## config.mk

```make
export PLATFORM = asap7
export DESIGN_NAME = multi_btn_debounce
export DESIGN_NICKNAME = d
export VERILOG_FILES = /design/src/rtl/multi_btn_debounce.sv
export SDC_FILE = /design/constraint.sdc
export NUM_CORES = 1
export LEC_CHECK = 0
export ABC_AREA = 1
export BUFFER_PORTS_ARGS = -buffer_cell BUFx4_ASAP7_75t_R
export CAP_MARGIN = 10
export CORE_ASPECT_RATIO = 1.25
export CORE_MARGIN = 3
export CORE_UTILIZATION = 50
export CORNER = WC
export DETAILED_ROUTE_END_ITERATION = 8
export PLACE_DENSITY = 0.68
export SKIP_CTS_REPAIR_TIMING = 1
export SLEW_MARGIN = 30
export SYNTH_ARGS = -nofsm -noshare
export SYNTH_HDL_FRONTEND = slang
export SYNTH_SLANG_ARGS = --single-unit
export TNS_END_PERCENT = 20
```

## constraint.sdc

```tcl
# times in ps, capacitances in fF
create_clock -name clk -period 1010 [get_ports clk]
set_input_delay 0 -clock clk [delete_from_list [all_inputs] [get_ports clk]]
set_output_delay 0 -clock clk [all_outputs]
set_load 2 [all_outputs]
```

## src/rtl/multi_btn_debounce.sv

```systemverilog
`default_nettype none
// ============================================================================
// multi_btn_debounce : N-channel button conditioner with a shared tick timer;
//                      emits debounced level plus press/release/long/repeat.
// Revision: 1.0 - initial release
// ============================================================================
module multi_btn_debounce #(
    parameter int N_BTN        = 5,
    parameter int TICK_DIV     = 1000,
    parameter int STABLE_TICKS = 1000,
    parameter int LONG_TICKS   = 100000,
    parameter int REPEAT_TICKS = 20000
) (
    input  logic             clk,
    input  logic             rst,
    input  logic [N_BTN-1:0] i_btn,
    output logic [N_BTN-1:0] o_level,
    output logic [N_BTN-1:0] o_press,
    output logic [N_BTN-1:0] o_release,
    output logic [N_BTN-1:0] o_long,
    output logic [N_BTN-1:0] o_repeat
);

    localparam int c_DIV_W = (TICK_DIV > 1) ? $clog2(TICK_DIV) : 1;
    localparam int c_SC_W  = $clog2(STABLE_TICKS + 1);
    localparam int c_HC_W  = $clog2(LONG_TICKS + REPEAT_TICKS + 1);

    localparam logic [c_DIV_W-1:0] c_DIV_LAST = c_DIV_W'(TICK_DIV - 1);
    localparam logic [c_SC_W-1:0]  c_SC_LAST  = c_SC_W'(STABLE_TICKS - 1);
    localparam logic [c_HC_W-1:0]  c_HC_LONG  = c_HC_W'(LONG_TICKS);
    localparam logic [c_HC_W-1:0]  c_HC_L_M1  = c_HC_W'(LONG_TICKS - 1);
    localparam logic [c_HC_W-1:0]  c_HC_R_M1  = c_HC_W'(LONG_TICKS + REPEAT_TICKS - 1);

    localparam logic [1:0] c_S_IDLE     = 2'd0;
    localparam logic [1:0] c_S_PRESS_W  = 2'd1;
    localparam logic [1:0] c_S_HELD     = 2'd2;
    localparam logic [1:0] c_S_RELEASE_W = 2'd3;

    logic [c_DIV_W-1:0] r_div;
    logic               r_tick;
    logic [N_BTN-1:0]   r_sync1;
    logic [N_BTN-1:0]   r_sync2;

    always_ff @(posedge clk or posedge rst) begin
        if (rst) begin
            r_div  <= '0;
            r_tick <= 1'b0;
        end else begin
            r_tick <= (r_div == c_DIV_LAST);
            r_div  <= (r_div == c_DIV_LAST) ? '0 : r_div + c_DIV_W'(1);
        end
    end

    always_ff @(posedge clk or posedge rst) begin
        if (rst) begin
            r_sync1 <= '0;
            r_sync2 <= '0;
        end else begin
            r_sync1 <= i_btn;
            r_sync2 <= r_sync1;
        end
    end

    generate
        for (genvar g = 0; g < N_BTN; g++) begin : g_ch
            logic [1:0]        r_state;
            logic [c_SC_W-1:0] r_sc;
            logic [c_HC_W-1:0] r_hc;
            logic              r_level;
            logic              r_press;
            logic              r_release;
            logic              r_long;
            logic              r_repeat;
            logic              w_s;

            assign w_s = r_sync2[g];

            always_ff @(posedge clk or posedge rst) begin
                if (rst) begin
                    r_state   <= c_S_IDLE;
                    r_sc      <= '0;
                    r_hc      <= '0;
                    r_level   <= 1'b0;
                    r_press   <= 1'b0;
                    r_release <= 1'b0;
                    r_long    <= 1'b0;
                    r_repeat  <= 1'b0;
                end else begin
                    r_press   <= 1'b0;
                    r_release <= 1'b0;
                    r_long    <= 1'b0;
                    r_repeat  <= 1'b0;
                    // An input change takes priority over a coincident tick.
                    case (r_state)
                        c_S_IDLE: begin
                            if (w_s) begin
                                r_state <= c_S_PRESS_W;
                                r_sc    <= '0;
                            end
                        end
                        c_S_PRESS_W: begin
                            if (!w_s) begin
                                r_state <= c_S_IDLE;
                                r_sc    <= '0;
                            end else if (r_tick) begin
                                if (r_sc == c_SC_LAST) begin
                                    r_state <= c_S_HELD;
                                    r_level <= 1'b1;
                                    r_press <= 1'b1;
                                    r_hc    <= '0;
                                end else begin
                                    r_sc <= r_sc + c_SC_W'(1);
                                end
                            end
                        end
                        c_S_HELD: begin
                            if (!w_s) begin
                                r_state <= c_S_RELEASE_W;
                                r_sc    <= '0;
                            end else if (r_tick) begin
                                if (r_hc == c_HC_L_M1) begin
                                    r_long <= 1'b1;
                                    r_hc   <= r_hc + c_HC_W'(1);
                                end else if (REPEAT_TICKS != 0 && r_hc == c_HC_R_M1) begin
                                    r_repeat <= 1'b1;
                                    r_hc     <= c_HC_LONG;
                                end else if (REPEAT_TICKS != 0 || r_hc != c_HC_LONG) begin
                                    r_hc <= r_hc + c_HC_W'(1);
                                end
                            end
                        end
                        default: begin
                            // Release bounce returns to HELD with the hold count intact.
                            if (w_s) begin
                                r_state <= c_S_HELD;
                            end else if (r_tick) begin
                                if (r_sc == c_SC_LAST) begin
                                    r_state   <= c_S_IDLE;
                                    r_level   <= 1'b0;
                                    r_release <= 1'b1;
                                end else begin
                                    r_sc <= r_sc + c_SC_W'(1);
                                end
                            end
                        end
                    endcase
                end
            end

            assign o_level[g]   = r_level;
            assign o_press[g]   = r_press;
            assign o_release[g] = r_release;
            assign o_long[g]    = r_long;
            assign o_repeat[g]  = r_repeat;
        end
    endgenerate

endmodule
`default_nettype wire
```

## asap7_excerpts/config.mk

```make
# Some lines of asap7/config.mk
# The design's config.mk overrides what is set with ?=.
export DONT_USE_CELLS          = *x1p*_ASAP7* *xp*_ASAP7*
export DONT_USE_CELLS          += SDF* ICG*
export IO_PLACER_H             ?= M4
export IO_PLACER_V             ?= M5
export PLACE_DENSITY ?= 0.60
export MIN_ROUTING_LAYER       ?= M2
export MIN_CLK_ROUTING_LAYER   ?= M4
export MAX_ROUTING_LAYER       ?= M7
```

## asap7_excerpts/tech.lef

```lef
# Some lines of asap7/lef/asap7_tech_1x_201209.lef
LAYER M2
  TYPE ROUTING ;
  DIRECTION HORIZONTAL ;
  WIDTH 0.018 ;
  PITCH 0.045 0.036 ;
END M2
LAYER M3
  TYPE ROUTING ;
  DIRECTION VERTICAL ;
  PITCH 0.036 ;
  WIDTH 0.018 ;
END M3
LAYER M4
  TYPE ROUTING ;
  DIRECTION HORIZONTAL ;
  PITCH 0.048 ;
  WIDTH 0.024 ;
END M4
LAYER M5
  TYPE ROUTING ;
  DIRECTION VERTICAL ;
  PITCH 0.048 ;
  WIDTH 0.024 ;
END M5
LAYER M6
  TYPE ROUTING ;
  DIRECTION HORIZONTAL ;
  PITCH 0.064 ;
  WIDTH 0.032 ;
END M6
LAYER M7
  TYPE ROUTING ;
  DIRECTION VERTICAL ;
  PITCH 0.064 ;
  WIDTH 0.032 ;
  TYPE ROUTING ;
  DIRECTION VERTICAL ;
END M7
# Some lines of asap7/lef/asap7sc7p5t_28_R_1x_220121a.lef
SITE asap7sc7p5t
  CLASS CORE ;
  SIZE 0.054 BY 0.270 ;
END asap7sc7p5t
```

## asap7_excerpts/setRC.tcl

```tcl
# Some lines of asap7/setRC.tcl
# Resistance in kohm and capacitance in fF, per um of wire. Final timing uses extracted values instead.
set_layer_rc -layer M2 -resistance 4.62311E-02 -capacitance 1.84542E-01
set_layer_rc -layer M3 -resistance 3.63251E-02 -capacitance 1.53955E-01
set_layer_rc -layer M4 -resistance 2.03083E-02 -capacitance 1.89434E-01
set_layer_rc -layer M5 -resistance 1.93005E-02 -capacitance 1.71593E-01
set_layer_rc -layer M6 -resistance 1.18619E-02 -capacitance 1.76146E-01
set_layer_rc -layer M7 -resistance 1.25311E-02 -capacitance 1.47030E-01
set_wire_rc -signal -resistance 3.23151E-02 -capacitance 1.73323E-01
set_wire_rc -clock -resistance 5.13971E-02 -capacitance 1.44549E-01
```

## asap7_excerpts/cells.lib

```liberty
/* Parts of the Liberty data used for synthesis and timing (excerpt, values as in the source). It
   holds, for a selection of cell families, the type with the most instances after synthesis (run
   1). It also covers part of the worst setup path after synthesis (run 1). Delay tables are given
   for some arcs of that path, cut to the rows and columns near its slews and loads. Where several
   tables fit an arc's edges, the slowest sets its delay; tables that set no delay on this path are
   left out. All files have the units and conditions of the first. Everything else is left out. */
/* asap7/lib/NLDM/asap7sc7p5t_INVBUF_RVT_SS_nldm_220122.lib.gz */
library (asap7sc7p5t_INVBUF_RVT_SS_nldm_211120) {
  delay_model : table_lookup;
  capacitive_load_unit (1,ff);
  leakage_power_unit : "1pW";
  time_unit : "1ps";
  voltage_unit : "1V";
  nom_temperature : 100;
  nom_voltage : 0.63;
  operating_conditions (PVT_0P63V_100C) {
    process : 1;
    temperature : 100;
    voltage : 0.63;
  }
  cell (INVx1_ASAP7_75t_R) {
    area : 0.04374;
    leakage_power () {
      value : 707.158;
    }
    pin (Y) {
      direction : output;
      function : "!A";
      max_capacitance : 46.08;
    }
    pin (A) {
      direction : input;
      capacitance : 0.578766;
      rise_capacitance : 0.578766;
      fall_capacitance : 0.578112;
    }
  }
}
/* asap7/lib/NLDM/asap7sc7p5t_OA_RVT_SS_nldm_211120.lib.gz */
library (asap7sc7p5t_OA_RVT_SS_nldm_211120) {
  lu_table_template (delay_template_7x7_x1) {
    variable_1 : input_net_transition;
    variable_2 : total_output_net_capacitance;
  }
  cell (OAI21x1_ASAP7_75t_R) {
    area : 0.11664;
    pin (Y) {
      direction : output;
      function : "(!A1 * !A2) + (!B)";
      max_capacitance : 46.08;
      timing () {
        related_pin : "A2";
        timing_sense : negative_unate;
        timing_type : combinational;
        cell_rise (delay_template_7x7_x1) {
          index_1 ("10, 20, 40");
          index_2 ("0.72, 1.44");
          values ( \
            "16.3733, 20.9956", \
            "18.913, 23.5581", \
            "23.016, 28.2691" \
          );
        }
      }
    }
    pin (A1) {
      direction : input;
      capacitance : 1.02824;
      rise_capacitance : 1.02824;
      fall_capacitance : 1.01848;
    }
    pin (A2) {
      direction : input;
      capacitance : 0.874367;
      rise_capacitance : 0.874367;
      fall_capacitance : 0.872499;
    }
    pin (B) {
      direction : input;
      capacitance : 1.16756;
      rise_capacitance : 1.16664;
      fall_capacitance : 1.16756;
    }
  }
}
/* asap7/lib/NLDM/asap7sc7p5t_SEQ_RVT_SS_nldm_220123.lib */
library (asap7sc7p5t_SEQ_RVT_SS_nldm_220123) {
  lu_table_template (delay_template_7x7) {
    variable_1 : input_net_transition;
    variable_2 : total_output_net_capacitance;
  }
  cell (DFFASRHQNx1_ASAP7_75t_R) {
    area : 0.37908;
    leakage_power () {
      value : 4004.39;
    }
    pin (QN) {
      direction : output;
      function : "IQN";
      max_capacitance : 46.08;
      timing () {
        related_pin : "CLK";
        timing_sense : non_unate;
        timing_type : rising_edge;
        cell_rise (delay_template_7x7) {
          index_1 ("5, 10");
          index_2 ("1.44, 2.88");
          values ( \
            "83.5419, 97.0244", \
            "85.3986, 98.8772" \
          );
        }
      }
    }
    pin (CLK) {
      direction : input;
      capacitance : 0.433982;
      rise_capacitance : 0.433982;
      fall_capacitance : 0.433396;
    }
    pin (D) {
      direction : input;
      capacitance : 0.527811;
      rise_capacitance : 0.527811;
      fall_capacitance : 0.521693;
    }
    pin (RESETN) {
      direction : input;
      capacitance : 0.704025;
      rise_capacitance : 0.704025;
      fall_capacitance : 0.701066;
    }
    pin (SETN) {
      direction : input;
      capacitance : 1.02641;
      rise_capacitance : 1.02641;
      fall_capacitance : 1.0259;
    }
    ff (IQN,IQNN) {
      clear : "!SETN";
      clocked_on : "CLK";
      next_state : "!D";
      preset : "!RESETN";
    }
  }
}
/* asap7/lib/NLDM/asap7sc7p5t_SIMPLE_RVT_SS_nldm_211120.lib.gz */
library (asap7sc7p5t_SIMPLE_RVT_SS_nldm_211120) {
  lu_table_template (delay_template_7x7_x1) {
    variable_1 : input_net_transition;
    variable_2 : total_output_net_capacitance;
  }
  cell (NAND2x1_ASAP7_75t_R) {
    area : 0.08748;
    leakage_power () {
      value : 1019.9;
    }
    pin (Y) {
      direction : output;
      function : "(!A) + (!B)";
      max_capacitance : 46.08;
      timing () {
        related_pin : "A";
        timing_sense : negative_unate;
        timing_type : combinational;
        cell_rise (delay_template_7x7_x1) {
          index_1 ("20, 40, 80");
          index_2 ("0.72, 1.44, 2.88");
          values ( \
            "20.3222, 25.1208, 34.5319", \
            "27.0473, 32.5429, 42.1174", \
            "36.5192, 44.0199, 56.3233" \
          );
        }
      }
      timing () {
        related_pin : "B";
        timing_sense : negative_unate;
        timing_type : combinational;
        cell_fall (delay_template_7x7_x1) {
          index_1 ("10, 20, 40");
          index_2 ("0.72, 1.44");
          values ( \
            "10.6959, 13.9157", \
            "13.6523, 17.3212", \
            "17.6222, 22.6604" \
          );
        }
      }
    }
    pin (A) {
      direction : input;
      capacitance : 0.924899;
      rise_capacitance : 0.924899;
      fall_capacitance : 0.89242;
    }
    pin (B) {
      direction : input;
      capacitance : 0.924444;
      rise_capacitance : 0.924352;
      fall_capacitance : 0.924444;
    }
  }
  cell (NOR2x1_ASAP7_75t_R) {
    area : 0.08748;
    leakage_power () {
      value : 1352.53;
    }
    pin (Y) {
      direction : output;
      function : "(!A * !B)";
      max_capacitance : 46.08;
      timing () {
        related_pin : "A";
        timing_sense : negative_unate;
        timing_type : combinational;
        cell_fall (delay_template_7x7_x1) {
          index_1 ("20, 40, 80");
          index_2 ("2.88, 5.76, 11.52");
          values ( \
            "28.2535, 42.3532, 70.3399", \
            "35.9602, 49.8647, 77.89", \
            "49.1963, 65.5221, 93.3472" \
          );
        }
      }
      timing () {
        related_pin : "B";
        timing_sense : negative_unate;
        timing_type : combinational;
        cell_fall (delay_template_7x7_x1) {
          index_1 ("40, 80");
          index_2 ("0.72, 1.44, 2.88, 5.76, 11.52");
          values ( \
            "20.5977, 25.8017, 33.9297, 48.0459, 75.9674", \
            "27.8939, 35.2207, 46.3748, 63.4005, 91.3216" \
          );
        }
      }
    }
    pin (A) {
      direction : input;
      capacitance : 0.940205;
      rise_capacitance : 0.913092;
      fall_capacitance : 0.940205;
    }
    pin (B) {
      direction : input;
      capacitance : 0.955654;
      rise_capacitance : 0.955654;
      fall_capacitance : 0.953931;
    }
  }
  cell (XOR2x2_ASAP7_75t_R) {
    area : 0.16038;
    pin (Y) {
      direction : output;
      function : "(A * !B) + (!A * B)";
      max_capacitance : 92.16;
      timing () {
        related_pin : "A";
        timing_sense : negative_unate;
        timing_type : combinational;
        when : "B";
        cell_rise (delay_template_7x7_x1) {
          index_1 ("10, 20, 40, 80");
          index_2 ("1.44, 2.88");
          values ( \
            "49.1874, 55.1275", \
            "52.5122, 58.5064", \
            "58.6494, 64.6361", \
            "67.591, 73.5733" \
          );
        }
      }
    }
    pin (A) {
      direction : input;
      capacitance : 0.847255;
      rise_capacitance : 0.783507;
      fall_capacitance : 0.847255;
    }
    pin (B) {
      direction : input;
      capacitance : 0.901156;
      rise_capacitance : 0.901156;
      fall_capacitance : 0.893152;
    }
  }
}
```

# ---- Cells and area after synthesis (run 1), for the excerpt's cell types
# cell count area_um2
set synth_cells_by_type {}
lappend synth_cells_by_type {INVx1 220 9.623}
lappend synth_cells_by_type {DFFASRHQNx1 191 72.404}
lappend synth_cells_by_type {NOR2x1 178 15.571}
lappend synth_cells_by_type {NAND2x1 162 14.172}
lappend synth_cells_by_type {OAI21x1 86 10.031}
lappend synth_cells_by_type {XOR2x2 20 3.208}
lappend synth_cells_by_type {{other types (33)} 503 53.975}
lappend synth_cells_by_type {total 1360 178.984}

# ---- Slew, load and delay along the worst setup path after synthesis (run 1)
# Ideal clock, no wire load.
dict set report synth_launch {
  kind {register to register}
  launch_clk_at_ps 0.0
}
# cell pins edge_in_out input_transition_ps load_cap_fF arc_delay_ps out_arrival_ps
set synth_arcs {}
lappend synth_arcs {DFFASRHQNx1 CLK->QN rise->rise 0.0 2.82 94.6 94.6}
lappend synth_arcs {NOR2x1 A->Y rise->fall 61.3 3.95 48.6 143.2}
lappend synth_arcs {NAND2x1 A->Y fall->rise 55.3 2.32 43.4 186.6}
lappend synth_arcs {NOR2x1 B->Y rise->fall 51.8 3.67 41.7 228.3}
lappend synth_arcs {NAND2x1 B->Y fall->rise 47.2 3.85 48.0 276.3}
lappend synth_arcs {NOR2x1 B->Y rise->fall 67.7 0.85 26.8 303.1}
lappend synth_arcs {XOR2x2 A->Y fall->rise 26.0 0.92 52.2 355.3}
lappend synth_arcs {NAND2x1 B->Y rise->fall 17.1 0.87 13.5 368.9}
lappend synth_arcs {OAI21x1 A2->Y fall->rise 19.2 0.53 17.5 386.4}
dict set report synth_capture {
  t_arrival_ps 386.4
  required_ps 971.0
  slack_ps 584.7
}

==> flow_summary.json, run 1 <==
{
  "fmaxAchievable_mhz": 1730,
  "path_buf_inv": 4,
  "final_hold_viol_count": 0,
  "grt_pass1_vias": 10700,
  "cts_max_path_buffers": 2,
  "drtAntennaViolNets": 0,
  "mostFrequentLayoutCells": "219 x INVx1, 191 x DFFASRHQNx1, 191 x TIEHIx1",
  "rows": 77,
  "dpl.hpwl_microns": 2150,
  "die_area_sq_um": 622,
  "fin_crit_sh": 0.571,
  "period_minus_slack_ps": 577,
  "startpoint": "r_tick",
  "grt_max_degree": 79,
  "holdCritStartpoint": "i_btn[3]",
  "dp.cells": 1695,
  "worst_ep_required_time_ps": 1102,
  "slew_violations": 0,
  "slowest_delay_ps": 99,
  "syn_area_per_cell_sq_um": 0.132,
  "path_clk_slew_ps": 27,
  "stdcell_area_sq_um": 201,
  "post-place-ws_ps": 434,
  "async_flop_share": 1.00,
  "synth_ff_type": "DFFASRHQNx1",
  "ys_types": 39,
  "drc": 0,
  "portBuffers": 31,
  "die_w_microns": 22.9,
  "hold_path_class": "input pin to flip-flop",
  "grt_pass1_wl_microns": 4840,
  "grt_use_total": 0.0564,
  "root_buffer": "BUFx4",
  "p_leak_nw": 2090,
  "ir_worst_vdd_mv": 0.782,
  "wire_per_inst_microns": 1.62,
  "htree_num_levels": 4,
  "timing.rr.start": "r_tick",
  "fin_tns_setup_ps": 0,
  "cellPowerDensity_mw_per_mm2": 1280,
  "rsz0062_at_grt": "false",
  "io-pin-count": 32,
  "drt_iter0_drc": 223,
  "worstSkewPairLatency_ps": 131,
  "synthCells": 1360,
  "fp.dieH_microns": 27.2,
  "worst_slack_ps": 433,
  "cp_cell_sequence": "BUFx2 -> NOR2x1 -> OAI21x1 -> INVx1 -> NAND2x1 -> BUFx2 -> INVx1 -> OAI22x1",
  "fin_cells": 1762,
  "cp_max_fo": 15,
  "hold_slack_ps": 10.9,
  "slowest_stage": "DFFASRHQNx1",
  "path_delay_family": "buffers and inverters",
  "max_slew_margin": 0.375,
  "numCtsBuffers": 17,
  "first_pass_iters": 3,
  "final_common_cell": "INVx1",
  "final_layout_size_suffix_gt1_frac": 0.180,
  "maxCapViolations": 0,
  "end_kind": "flip-flop",
  "antennaDiodeCount": 0,
  "initial_core_util": 0.511,
  "wirelength_microns": 2860,
  "clock_skew_ps": 8.60,
  "ys_warn_count": 1,
  "ys_seq_area_frac": 0.405,
  "n_fill_cell": 1958,
  "setup_violations": 0,
  "fin_nets": 1602,
  "via_per_inst": 6.41,
  "synth_seq_cells": 191,
  "coreArea_sq_um": 350,
  "cts_sinks": 191,
  "syn-cell-area_sq_um": 179,
  "num_vias": 11300,
  "worstSetupPathType": "flip-flop to flip-flop",
  "power_mw": 0.258,
  "postLayoutCoreUtil": 0.573,
  "cts_tree": "built",
  "worstSetupStartpointType": "flip-flop",
  "status": "completed",
  "crit_arrival_ps": 669,
  "overflow": 0,
  "area_growth_pct": 12.2,
  "gp_congestion": 0.557,
  "worst_pin_slew_ps": 200,
  "post_dp_cell_area_sq_um": 192
}
==> worst min-delay path: cells and delay by family <==
family / cells / cell delay (ps)
buffers and inverters: 6 / 166
==> registers in the layout (all words and copies together), names as in the netlist <==
register / flops
g_ch.r_hc: 85
r_sync2: 5
g_ch.r_press: 5
g_ch.r_level: 5
g_ch.r_long: 5
r_sync1: 5
g_ch.r_state: 10
r_div: 10
g_ch.r_repeat: 5
r_tick: 1
g_ch.r_sc: 50
g_ch.r_release: 5
==> logic make-up (layout without fill, tap and decap cells) <==
group	after synthesis	after routing	share of synthesized area
AND/OR/NAND/NOR	581	581	0.319
AO/OA/AOI/OAI	272	272	0.168
buffers and inverters	288	346	0.0837
XOR/XNOR	27	27	0.0242
other	1	191	0.000244
flip-flops	191	191	0.405
==> where the power goes <==
part	internal, mW	leakage, nW	switching (mW)
Clock	0.0731	103	0.0653
Combinational	0.00498	1630	0.0125
Sequential	0.0992	356	0.000775
==> final timing paths <==
path	slack (ps)	cells past startpoint	to
setup / recovery	433	8	g_ch[4].r_hc[5]
hold / removal	11	6	r_sync1[3]
setup reg to reg	433	8	g_ch[4].r_hc[5]
hold reg to reg	61	1	r_sync2[1]
max in group asynchronous	843	9	g_ch[1].r_hc[15]
min in group asynchronous	20	7	g_ch[4].r_hc[15]
==> cell usage after synthesis, types with 12 or more instances <==
| cell type | n | area [sq um] |
|---|---|---|
| NOR2x2 | 15 | 2.19 |
| BUFx2 | 33 | 2.41 |
| OAI21x1 | 86 | 10.0 |
| NAND2x2 | 12 | 1.75 |
| AND2x2 | 53 | 4.64 |
| NOR3x1 | 16 | 2.57 |
| NOR2x1 | 178 | 15.6 |
| INVx2 | 16 | 0.933 |
| OA21x2 | 43 | 4.39 |
| XOR2x2 | 20 | 3.21 |
| INVx1 | 220 | 9.62 |
| AND3x1 | 60 | 5.25 |
| AND4x1 | 14 | 1.43 |
| OR3x1 | 18 | 1.57 |
| AO21x1 | 63 | 5.51 |
| DFFASRHQNx1 | 191 | 72.4 |
| AOI21x1 | 58 | 6.77 |
| NAND2x1 | 162 | 14.2 |
| NAND3x1 | 29 | 4.65 |
==> layout make-up <==
type                    count  area (sq um)  area share
multi-input cells         880          91.6       0.456
repair buffers             74          7.73      0.0385
well taps                 154          4.49      0.0224
flip-flops and latches    191          72.4       0.360
clock inverters            10          1.11     0.00552
inverters                 240          10.9      0.0543
tie cells                 191          8.35      0.0416
clock buffers              22          4.30      0.0214
==> layer usage <==
metal,vias to the layer above,global-route usage,wire [microns]
M1,4569,-,-
M2,6387,0.120,1110
M3,287,0.127,1570
M4,50,0.0101,110
M5,0,0.0139,62
M6,0,0,0
M7,-,0,0
Note: power is estimated with default switching activity, not from simulation.
==> run 2, diff against run 1 <==
--- a/config.mk
+++ b/config.mk
@@ -13,7 +13,7 @@
 export CORE_UTILIZATION = 50
 export CORNER = WC
 export DETAILED_ROUTE_END_ITERATION = 8
-export PLACE_DENSITY = 0.68
+export PLACE_DENSITY = 0.71
 export SKIP_CTS_REPAIR_TIMING = 1
 export SLEW_MARGIN = 30
 export SYNTH_ARGS = -nofsm -noshare
==> constraint.sdc (replaced) <==
# times in ps, capacitances in fF
create_clock -name clk -period 522 [get_ports clk]
set_input_delay 0 -clock clk [delete_from_list [all_inputs] [get_ports clk]]
set_output_delay 0 -clock clk [all_outputs]
set_load 2 [all_outputs]
==> run 2 against run 1 <==
- first-iteration DRC count rose by 3.6%
- via count rose by 0.58%
- clock-buffer cell count rose by 2
- core utilization fell by 0.24 points
- die area did not move
- clock power rose by 88%
- largest power group unchanged
- highest routed layer unchanged
==> flow_summary.json, run 2 (synthesis results as in run 1) <==
{
  "wire_per_inst_microns": 1.64,
  "root_buffer": "BUFx4",
  "cts_sinks": 191,
  "worst_ep_required_time_ps": 617,
  "wirelength_microns": 2890,
  "seq_power_share": 0.397,
  "largest_reg_flops": 85,
  "io-pin-count": 32,
  "num_vias": 11400,
  "ir_worst_vdd_mv": 1.46,
  "antennaDiodeCount": 0,
  "n_fill_cell": 1859,
  "coreArea_sq_um": 350,
  "htree_num_levels": 4,
  "grt_use_total": 0.0574,
  "final_layout_size_suffix_gt1_frac": 0.180,
  "status": "completed",
  "via_per_inst": 6.44,
  "final_hold_viol_count": 0,
  "slew_violations": 0,
  "power_switching_mw": 0.147,
  "clkPwrFrac": 0.532,
  "p_sw_frac": 0.302,
  "die_area_sq_um": 622,
  "worstSetupPathType": "flip-flop to flip-flop",
  "worstSkewPairLatency_ps": 130,
  "gp_congestion": 0.549,
  "cp_max_fo": 16,
  "cellPowerDensity_mw_per_mm2": 2440,
  "die_w_microns": 22.9,
  "internal_power_mw": 0.339,
  "post_dp_cell_area_sq_um": 193,
  "clock_skew_ps": 9.11,
  "first_pass_iters": 4,
  "power_frac_comb": 0.071,
  "overflow": 0,
  "top_regs": "g_ch.r_hc (85), g_ch.r_sc (50)",
  "period_minus_slack_ps": 480,
  "fmaxAchievable_mhz": 2080,
  "numCtsBuffers": 17,
  "path_clk_slew_ps": 28,
  "seq_area_sq_um": 72.4,
  "cts_max_path_buffers": 2,
  "grt_pass1_wl_microns": 4880,
  "hold_path_class": "input pin to flip-flop",
  "final_common_cell": "INVx1",
  "end_kind": "flip-flop",
  "fp.dieH_microns": 27.2,
  "top_register": "g_ch.r_hc",
  "maxCapViolations": 0,
  "area_growth_pct": 11.8,
  "initial_core_util": 0.511,
  "multiInputGateArea_sq_um": 91.6,
  "crit_arrival_ps": 575,
  "portBuffers": 31,
  "dpl.hpwl_microns": 2230,
  "drtAntennaViolNets": 0,
  "setup_violations": 0,
  "power_mw": 0.488,
  "fin_tns_setup_ps": 0,
  "grt_max_degree": 38,
  "grt_pass1_vias": 10600,
  "postLayoutCoreUtil": 0.571,
  "p_leak_nw": 2080,
  "stdcell_area_sq_um": 200,
  "drc": 0,
  "worstSetupStartpointType": "flip-flop",
  "fin_nets": 1604,
  "mostFrequentLayoutCells": "219 x INVx1, 191 x DFFASRHQNx1, 191 x TIEHIx1",
  "rsz0062_at_grt": "false",
  "worst_pin_slew_ps": 198,
  "cts_tree": "built",
  "fin_crit_sh": 0.919,
  "hold_slack_ps": 11.7,
  "max_slew_margin": 0.380,
  "r2r_slack_ps": 42,
  "drt_iter0_drc": 231,
  "rows": 77
}
[run 2: critical path: stages, from the launching register on]
cell and delay, ps:
DFFASRHQNx1 124, INVx1 48, NOR2x1 32, INVx1 26, AO21x1 34, AOI21x1 26, INVx2 69, OA21x2 56
AND2x2 28
[run 2: through the flow]
| stage | setup WS, ps | std cells |
|---|---|---|
| after floorplan | 75.6 | 1550 |
| after global routing | 22.7 | 1763 |
| after global placement | 59.1 | 1700 |
| after detailed placement | 52.9 | 1702 |
| after CTS | 43.6 | 1733 |
| final | 42.3 | 1763 |
[run 2: layout make-up]
class | count | area share
clock inverter | 7 | 0.00313
clock buffer | 24 | 0.0217
sequential | 191 | 0.362
timing repair buffer | 76 | 0.0365
inverter | 240 | 0.0547
multi-input combinational | 880 | 0.458
tie | 191 | 0.0418
tap | 154 | 0.0225
[run 2: routing by layer]
metal,up-vias,global-route usage,wire (microns),part of all wire
M6,0,0,0,0
M5,0,0.0148,59,0.020
M2,6374,0.124,1110,0.38
M4,44,0.0110,136,0.047
M1,4570,-,-,-
M3,370,0.126,1580,0.55
M7,-,0,0,0
[run 2: path summary, 6_finish.rpt]
kind / start / endpoint / cells after the start
worst max-delay path: g_ch[2].r_state[1] / g_ch[2].r_hc[8] / 8
worst min-delay path: i_btn[4] / r_sync1[4] / 6
worst max register to register: g_ch[2].r_state[1] / g_ch[2].r_hc[8] / 8
worst min register to register: r_sync1[1] / r_sync2[1] / 1
max in group asynchronous: rst / r_sync1[3] / 8
min in group asynchronous: rst / g_ch[4].r_hc[6] / 7
[run 2: power by group through the flow]
stage	clock network, mW	logic [mW]	registers (mW)
2_1_floorplan	0	0.0261	0.199
3_3_place_gp	0	0.0301	0.199
3_5_place_dp	0	0.0314	0.199
4_1_cts	0.265	0.0314	0.194
5_1_grt	0.275	0.0370	0.194
6_report	0.259	0.0344	0.194
